===== config.mk =====
export PLATFORM = asap7
export DESIGN_NAME = core_management_wishbone_bridge
export DESIGN_NICKNAME = d
export VERILOG_FILES = /design/src/rtl/core_management_wishbone_bridge.sv
export SDC_FILE = /design/constraint.sdc
export NUM_CORES = 1
export LEC_CHECK = 0
export ABC_AREA = 1
export BUFFER_PORTS_ARGS = -buffer_cell BUFx4_ASAP7_75t_R
export CAP_MARGIN = 20
export CELL_PAD_IN_SITES_DETAIL_PLACEMENT = 2
export CELL_PAD_IN_SITES_GLOBAL_PLACEMENT = 2
export CORE_UTILIZATION = 34
export CORNER = BC
export DETAILED_ROUTE_END_ITERATION = 10
export GPL_ROUTABILITY_DRIVEN = 0
export GPL_TIMING_DRIVEN = 0
export HOLD_SLACK_MARGIN = 5.0
export PLACE_DENSITY = 0.84
export SLEW_MARGIN = 20
export SYNTH_ARGS = -nofsm -noshare
export SYNTH_HDL_FRONTEND = slang
export SYNTH_SLANG_ARGS = --single-unit

===== constraint.sdc =====
# times in ps, capacitances in fF
create_clock -name clk -period 315 [get_ports clk]
set_input_delay 15.75 -clock clk [delete_from_list [all_inputs] [get_ports clk]]
set_output_delay 15.75 -clock clk [all_outputs]
set_load 2 [all_outputs]

===== src/rtl/core_management_wishbone_bridge.sv =====
// core_management_wishbone_bridge: Wishbone classic slave forwarding single requests to the core management port
module core_management_wishbone_bridge #(
    parameter int TIMEOUT_CYCLES = 255
) (
    input  logic        clk,
    input  logic        rst,
    input  logic        wb_cyc_i,
    input  logic        wb_stb_i,
    input  logic        wb_we_i,
    input  logic [3:0]  wb_sel_i,
    input  logic [23:0] wb_adr_i,
    input  logic [31:0] wb_data_i,
    input  logic        enable,
    output logic        wb_ack_o,
    output logic        wb_error_o,
    output logic [31:0] wb_data_o,
    output logic        wb_management_writeEnable,
    output logic        wb_management_readEnable,
    output logic [3:0]  wb_management_byteSelect,
    output logic [19:0] wb_management_address,
    output logic [31:0] wb_management_writeData,
    input  logic [31:0] wb_management_readData,
    input  logic        wb_management_busy
);
    typedef enum logic [1:0] {IDLE, REQUEST, ACK, ERROR} state_t;
    state_t      state_q, state_d;
    logic [7:0]  cnt_q;
    logic        we_q;
    logic [3:0]  sel_q;
    logic [19:0] adr_q;
    logic [31:0] wdat_q, rdat_q;
    logic        start, limit, unused_adr;
    assign start = wb_cyc_i && wb_stb_i && enable;
    assign limit = cnt_q == 8'(TIMEOUT_CYCLES - 1);
    // Upper address bits belong to the interconnect's region decode
    assign unused_adr = ^wb_adr_i[23:20];
    // State register
    always_ff @(posedge clk) state_q <= rst ? IDLE : state_d;
    // Next state: abort beats acceptance, acceptance beats timeout
    always_comb begin
        state_d = IDLE;
        if (state_q == IDLE)
            state_d = start ? REQUEST : IDLE;
        else if (state_q == REQUEST)
            state_d = !wb_cyc_i ? IDLE : !wb_management_busy ? ACK : limit ? ERROR : REQUEST;
    end
    // Request latches, busy counter and read-data register
    always_ff @(posedge clk) begin
        if (rst) begin
            cnt_q  <= '0;
            we_q   <= 1'b0;
            sel_q  <= '0;
            adr_q  <= '0;
            wdat_q <= '0;
            rdat_q <= '0;
        end else begin
            if (state_q == IDLE && start) begin
                cnt_q  <= '0;
                we_q   <= wb_we_i;
                sel_q  <= wb_sel_i;
                adr_q  <= wb_adr_i[19:0];
                wdat_q <= wb_data_i;
            end
            if (state_q == REQUEST && state_d == REQUEST) cnt_q <= cnt_q + 8'd1;
            if (state_q == REQUEST && state_d == ACK && !we_q) rdat_q <= wb_management_readData;
            if (state_q == REQUEST && state_d == ERROR) rdat_q <= '1;
        end
    end
    // Outputs decoded from registered state only
    always_comb begin
        wb_ack_o                  = state_q == ACK;
        wb_error_o                = state_q == ERROR;
        wb_management_writeEnable = state_q == REQUEST && we_q;
        wb_management_readEnable  = state_q == REQUEST && !we_q;
    end
    assign wb_data_o                = rdat_q;
    assign wb_management_byteSelect = sel_q;
    assign wb_management_address    = adr_q;
    assign wb_management_writeData  = wdat_q;
endmodule

==> results of run 1 <==
[cells in the final DEF, fill, tap and decap left out, drive strengths merged]
master     n
XOR2       5
DFFHQN    99
NOR3      31
NOR2      52
AND2       3
INV      109
OAI21     37
BUF      453
OA21     114
AOI21      9
AND3       3
CKINVDC    2
NAND2     57
NAND3      2
[where the power goes]
| group | switching [mW] | internal (mW) |
|---|---|---|
| Combinational | 0.106 | 0.147 |
| Sequential | 0.00854 | 0.493 |
| Clock | 0.188 | 0.125 |
| Total | 0.302 | 0.765 |
[sequential cells by signal, summed over array words and instances (netlist names)]
| register | flops |
|---|---|
| wb_management_writeData | 32 |
| wb_data_o | 32 |
| state_q | 2 |
| wb_management_byteSelect | 4 |
| cnt_q | 8 |
| wb_management_address | 20 |
| we_q | 1 |
[worst paths after layout]
| check | slack, ps | end | from |
|---|---|---|---|
| setup reg to reg | 106 | wb_management_writeData[2] | state_q[1] |
| hold reg to reg | 48 | wb_data_o[27] | wb_data_o[27] |
| hold / removal | 7 | wb_management_address[19] | wb_adr_i[19] |
| setup / recovery | 106 | wb_management_writeData[2] | state_q[1] |
[per-stage QoR]
| stage | std cells | hold WS [ps] |
|---|---|---|
| 2_1_floorplan | 555 | 21.3 |
| 3_3_place_gp | 846 | 38.2 |
| 3_5_place_dp | 846 | 38.3 |
| 4_1_cts | 1035 | -15.5 |
| 5_1_grt | 1082 | 3.99 |
| 6_report | 1082 | 6.89 |
[worst max-delay path, cell delays in order, from the launching register on]
cell      delay [ps]
DFFHQNx1          42
BUFx6f            19
NAND2x2           12
NOR2x2            18
INVx1             16
BUFx2             26
BUFx2             28
OA21x2            21
BUFx2             14
[area by class of cell]
type                    count  share of cell area
clock inverters             5             0.00841
flip-flops and latches     99               0.260
plain buffers              37              0.0307
repair buffers            406               0.315
well taps                 106              0.0279
multi-input cells         313               0.303
clock buffers              10              0.0122
inverters                 106              0.0422
[layer usage]
| metal | GRT usage | up-vias |
|---|---|---|
| M5 | 0.0458 | 0 |
| M1 | - | 2553 |
| M7 | 0 | - |
| M3 | 0.269 | 314 |
| M6 | 0 | 0 |
| M2 | 0.200 | 3554 |
| M4 | 0.0363 | 136 |
[cell families after synthesis]
kind of cell	share of synthesized area
and+or+nand+nor	0.224
buffers and inverters	0.115
AOI/OAI and AO/OA	0.241
xor gates and xnor gates	0.0114
DFF	0.409
[what timing repair did]
item	4_1_cts	5_1_grt
hold buffers	174	47
resized for setup	0	0
endpoints found under the hold margin	98	31
==> flow_summary.ini, run 1 <==
[floorplan]
row_count = 53
start_util = 0.343
die_h_um = 16.4
die_w_um = 16.4
design.core.area_um2 = 206
io_pins = 191
fp.dieArea_um2 = 269

[timing]
finClkSkew_ps = 3.78
max_clock_freq_ghz = 4.79
finalHoldViolations = 0
slew_violations = 0
min_period_ps = 209
maxSlewHeadroom = 0.787
finalWorstSetupSlack_ps = 106
fin_tns_setup_ps = 0
setup_violations = 0
worst_pin_slew_ps = 68.2
timing.final.crit_share = 0.663
rsz0062_at_grt = false

[setup_path]
rr_worst_depth = 8
arrival_ps = 252
path_max_fanout = 10
worst-setup-path-type = reg -> reg
crit_required_ps = 358
critPathLaunchType = flop
end_kind = flop

[global_route]
grt.total_usage = 0.115
grt_max_degree = 18
grt_pass1_vias = 6821
grt-ovfl-total = 0
grt_pass1_wl_mm = 3.77

[finish]
areaGrowthSynthToFinish_pct = 57.2
multi_input_area_um2 = 33.6
register_area_um2 = 28.9
nets = 1071
layout-drive-gt1-share = 0.603
finalInstanceArea_um2 = 111
fillers = 1517
diodes = 0
final_util = 0.540

[logic_synthesis]
yosysMostFrequentCell = OA21x2
synthArstFlopShare = 0
yosysTopAreaCell = DFFHQNx1
ys_top_cells_by_count = OA21x2, INVx1, DFFHQNx1, NAND2x1, NOR2x1
yosysSeqAreaShare = 0.409
synth-main-ff-cell = DFFHQNx1
synth_seq_cells = 99
synth_cells = 555
synthesis.area_um2 = 70.6
synthDistinctLibCells = 21
synth_area_leaders = DFFHQNx1, OA21x2, NOR3x1, NAND2x1, INVx1
synthesis.nets = 654
synth_warnings = 1
synth.top_cell.area_share = 0.409
syn_area_per_cell_um2 = 0.127

[clocking]
tritoncts = built
cts-buffers-inserted = 9
clock_latency_ps = 50
htreeDepth = 3
cts_setup_buffers = 0
clk_pin_slew_worst_paths_ps = 26
cts.path.max_buffers = 2
clockRootBuffer = BUFx4
clock-sinks = 99

[placed_design]
dp_hpwl_mm = 1.49
placed_area_um2 = 92.6
numPortBuffers = 185
place_ws_ps = 118

[min_path]
hold_depth = 4
worst_hold_path_type = in -> reg

[pwr]
p_total_mw = 1.07
leakage_nw = 72.5
power.density_nw_per_um2 = 9620
vdd_ir_drop_max_mv = 2.99

[routing]
vias_per_cell = 6.06
routed_wl_mm = 2.82
drt-pass1-iter-count = 4
drt_iter0_markers = 94
ant_nets = 0
routed-wl-m3_mm = 1.57
wl_m2_um = 923
highest_layer = M5
num_vias = 6557
routedWlPerCell_um = 2.60
dr_wl_m4_um = 168
drc = 0

[run]
drv_cap = 0

[outcome]
outcome = finished clean
(Power assumes the default switching activity.)
==> run 2: changes to the inputs <==
--- a/config.mk
+++ b/config.mk
@@ -5,18 +5,18 @@
 export SDC_FILE = /design/constraint.sdc
 export NUM_CORES = 1
 export LEC_CHECK = 0
-export ABC_AREA = 1
+export ABC_AREA = 0
 export BUFFER_PORTS_ARGS = -buffer_cell BUFx4_ASAP7_75t_R
 export CAP_MARGIN = 20
 export CELL_PAD_IN_SITES_DETAIL_PLACEMENT = 2
 export CELL_PAD_IN_SITES_GLOBAL_PLACEMENT = 2
-export CORE_UTILIZATION = 34
+export CORE_UTILIZATION = 27
 export CORNER = BC
 export DETAILED_ROUTE_END_ITERATION = 10
 export GPL_ROUTABILITY_DRIVEN = 0
 export GPL_TIMING_DRIVEN = 0
 export HOLD_SLACK_MARGIN = 5.0
-export PLACE_DENSITY = 0.84
+export PLACE_DENSITY = 0.74
 export SLEW_MARGIN = 20
 export SYNTH_ARGS = -nofsm -noshare
 export SYNTH_HDL_FRONTEND = slang
==> constraint.sdc (replaced) <==
# times in ps, capacitances in fF
create_clock -name clk -period 170 [get_ports clk]
set_input_delay 8.5 -clock clk [delete_from_list [all_inputs] [get_ports clk]]
set_output_delay 8.5 -clock clk [all_outputs]
set_load 2 [all_outputs]
==> run 2 against run 1 <==
  * The run now ends with negative setup slack unresolved
  * Setup slack got worse by 140 ps
  * Sequential cell count unchanged
  * Fmax increased by 3.8%
  * Final cell count decreased by 1.7%
  * Cell area decreased by 1.2%
  * Combinational power increased by 87%
  * Clock-buffer cell count increased by 1
  * First-iteration DRC count increased by 4.3%
  * Area after synthesis decreased by 13%
  * Total power increased by 87%
  * Clock skew decreased by 0.90 ps
==> flow_summary.ini, run 2 <==
[logic_synthesis]
synth_seq_cells = 99
synthArstFlopShare = 0
yosysSeqAreaShare = 0.472
ys_top_cells_by_count = INVx1, DFFHQNx1, OA211x2, AO21x1
synthDistinctLibCells = 28
synth-main-ff-cell = DFFHQNx1
synthesis.nets = 557
syn_area_per_cell_um2 = 0.133
synthesis.area_um2 = 61.1
yosysTopAreaCell = DFFHQNx1
yosysMostFrequentCell = INVx1
synth_cells = 458
synth.top_cell.area_share = 0.472
synth_area_leaders = DFFHQNx1, OA211x2, AOI221x1, INVx1, AO21x1
synth_warnings = 1

[setup_path]
critPathLaunchType = flop
r2r_end = wb_data_o[14]
end_kind = flop
worst-setup-path-type = reg -> reg
arrival_ps = 238
worstReg2RegStart = cnt_q[2]
rr_worst_depth = 6
crit_required_ps = 207
path_max_fanout = 10
ff2ff_setup_slack_ps = -31
crit_path_start = cnt_q[2]

[timing]
setup_violations = 71
maxSlewHeadroom = 0.870
max_clock_freq_ghz = 4.97
whs_ps = 7.01
finClkSkew_ps = 2.88
worst_pin_slew_ps = 41.5
slew_violations = 0
finalHoldViolations = 0
min_period_ps = 201
timing.final.crit_share = 1.18
finalWorstSetupSlack_ps = -31.2
rsz0062_at_grt = true

[placed_design]
numPortBuffers = 185
place_ws_ps = -48.8
placed_cells = 753
dp_hpwl_mm = 1.39

[clocking]
clock_latency_ps = 50
clockRootBuffer = BUFx4
tritoncts = built
cts.path.max_buffers = 2
cts-buffers-inserted = 9
clock-sinks = 99
clk_pin_slew_worst_paths_ps = 22
htreeDepth = 3

[pwr]
p_total_mw = 1.99
power.density_nw_per_um2 = 18200
leakage_nw = 74.8
vdd_ir_drop_max_mv = 5.40

[outcome]
violations = negative setup slack
outcome = complete, but fails checks

[routing]
wl_m2_um = 936
drt-pass1-iter-count = 4
routed_wl_mm = 2.65
drc = 0
vias_per_cell = 6.10
num_vias = 6486
routedWlPerCell_um = 2.49
ant_nets = 0
routed-wl-m3_mm = 1.40
drt_iter0_markers = 98
dr_wl_m4_um = 217

[floorplan]
die_w_um = 17.0
die_h_um = 17.0
start_util = 0.274
io_pins = 191
design.core.area_um2 = 223
row_count = 55
fp.dieArea_um2 = 291

[global_route]
grt_pass1_vias = 6182
grt.total_usage = 0.0902
grt_max_degree = 17
grt_pass1_wl_mm = 3.28
grt-ovfl-total = 0

[min_path]
worst_hold_path_type = in -> reg
hold_depth = 5
holdCritStartpoint = wb_cyc_i
hold_end = state_q[1]

[finish]
final_common_cell = BUFx2
final_util = 0.492
final_cell_mix = BUFx2, BUFx4, INVx1
nets = 1049
fin_cells = 1064
diodes = 0
layout-drive-gt1-share = 0.644
areaGrowthSynthToFinish_pct = 79.5

[run]
drv_cap = 0
run 2: per-layer routing:
layer	part of all wire	vias up	global-route usage
M3	0.53	366	0.190
M4	0.082	98	0.0442
M6	0	0	0
M1	-	2512	-
M2	0.35	3510	0.179
M7	0	-	0
M5	0.037	0	0.0268
run 2: kinds of logic (layout without fill, tap and decap cells):
| group | after synthesis | count (layout) | share of synthesized area |
|---|---|---|---|
| flip-flops | 99 | 99 | 0.472 |
| XOR/XNOR | 1 | 1 | 0.00262 |
| AND/OR/NAND/NOR | 30 | 30 | 0.0503 |
| buffers and inverters | 168 | 664 | 0.150 |
| AO/OA/AOI/OAI | 160 | 160 | 0.325 |
run 2: critical path, stage by stage, from the launching register on:
cell	delay [ps]
DFFHQNx2	45
OR5x1	37
OR4x2	32
AO221x1	25
BUFx6f	17
BUFx12f	17
AOI221x1	12
run 2: cell type report:
cell class | count | area [um2]
inverter | 131 | 5.74
multi-input combinational | 191 | 23.1
fill | 1518 | 113
timing repair buffer | 481 | 42.1
buffer | 37 | 4.67
clock inverter | 4 | 0.365
clock buffer | 11 | 1.59
tap | 110 | 3.21
sequential | 99 | 28.9
run 2: worst max path at each step:
stage | to | cells after the start
floorplan | wb_data_o[1] | 6
global placement | wb_data_o[1] | 6
detailed placement | wb_data_o[3] | 6
CTS | wb_data_o[7] | 6
global route | wb_data_o[14] | 6
finish | wb_data_o[14] | 6
run 2: per-stage QoR:
stage / instance area [um2] / TNS (ps)
final: 110 / -1090
after global routing: 110 / -1362
after floorplan: 61.3 / -1101
after global placement: 83.4 / -2146
after detailed placement: 83.4 / -2185
after CTS: 100 / -862
run 2: timing repair:
action	in CTS	in global routing
endpoints found under the setup margin	69	89
hold endpoints to repair	90	62
setup buffers	23	1
hold buffers	159	110
cloned	1	4
gates resized for setup	28	32
pin swaps	9	6
run 2: report_power, final:
part | leakage (nW) | total (mW) | internal, mW | switching [mW]
sequential | 16.4 | 0.927 | 0.914 | 0.0127
clock | 1.65 | 0.593 | 0.262 | 0.331
combinational | 56.7 | 0.473 | 0.302 | 0.171
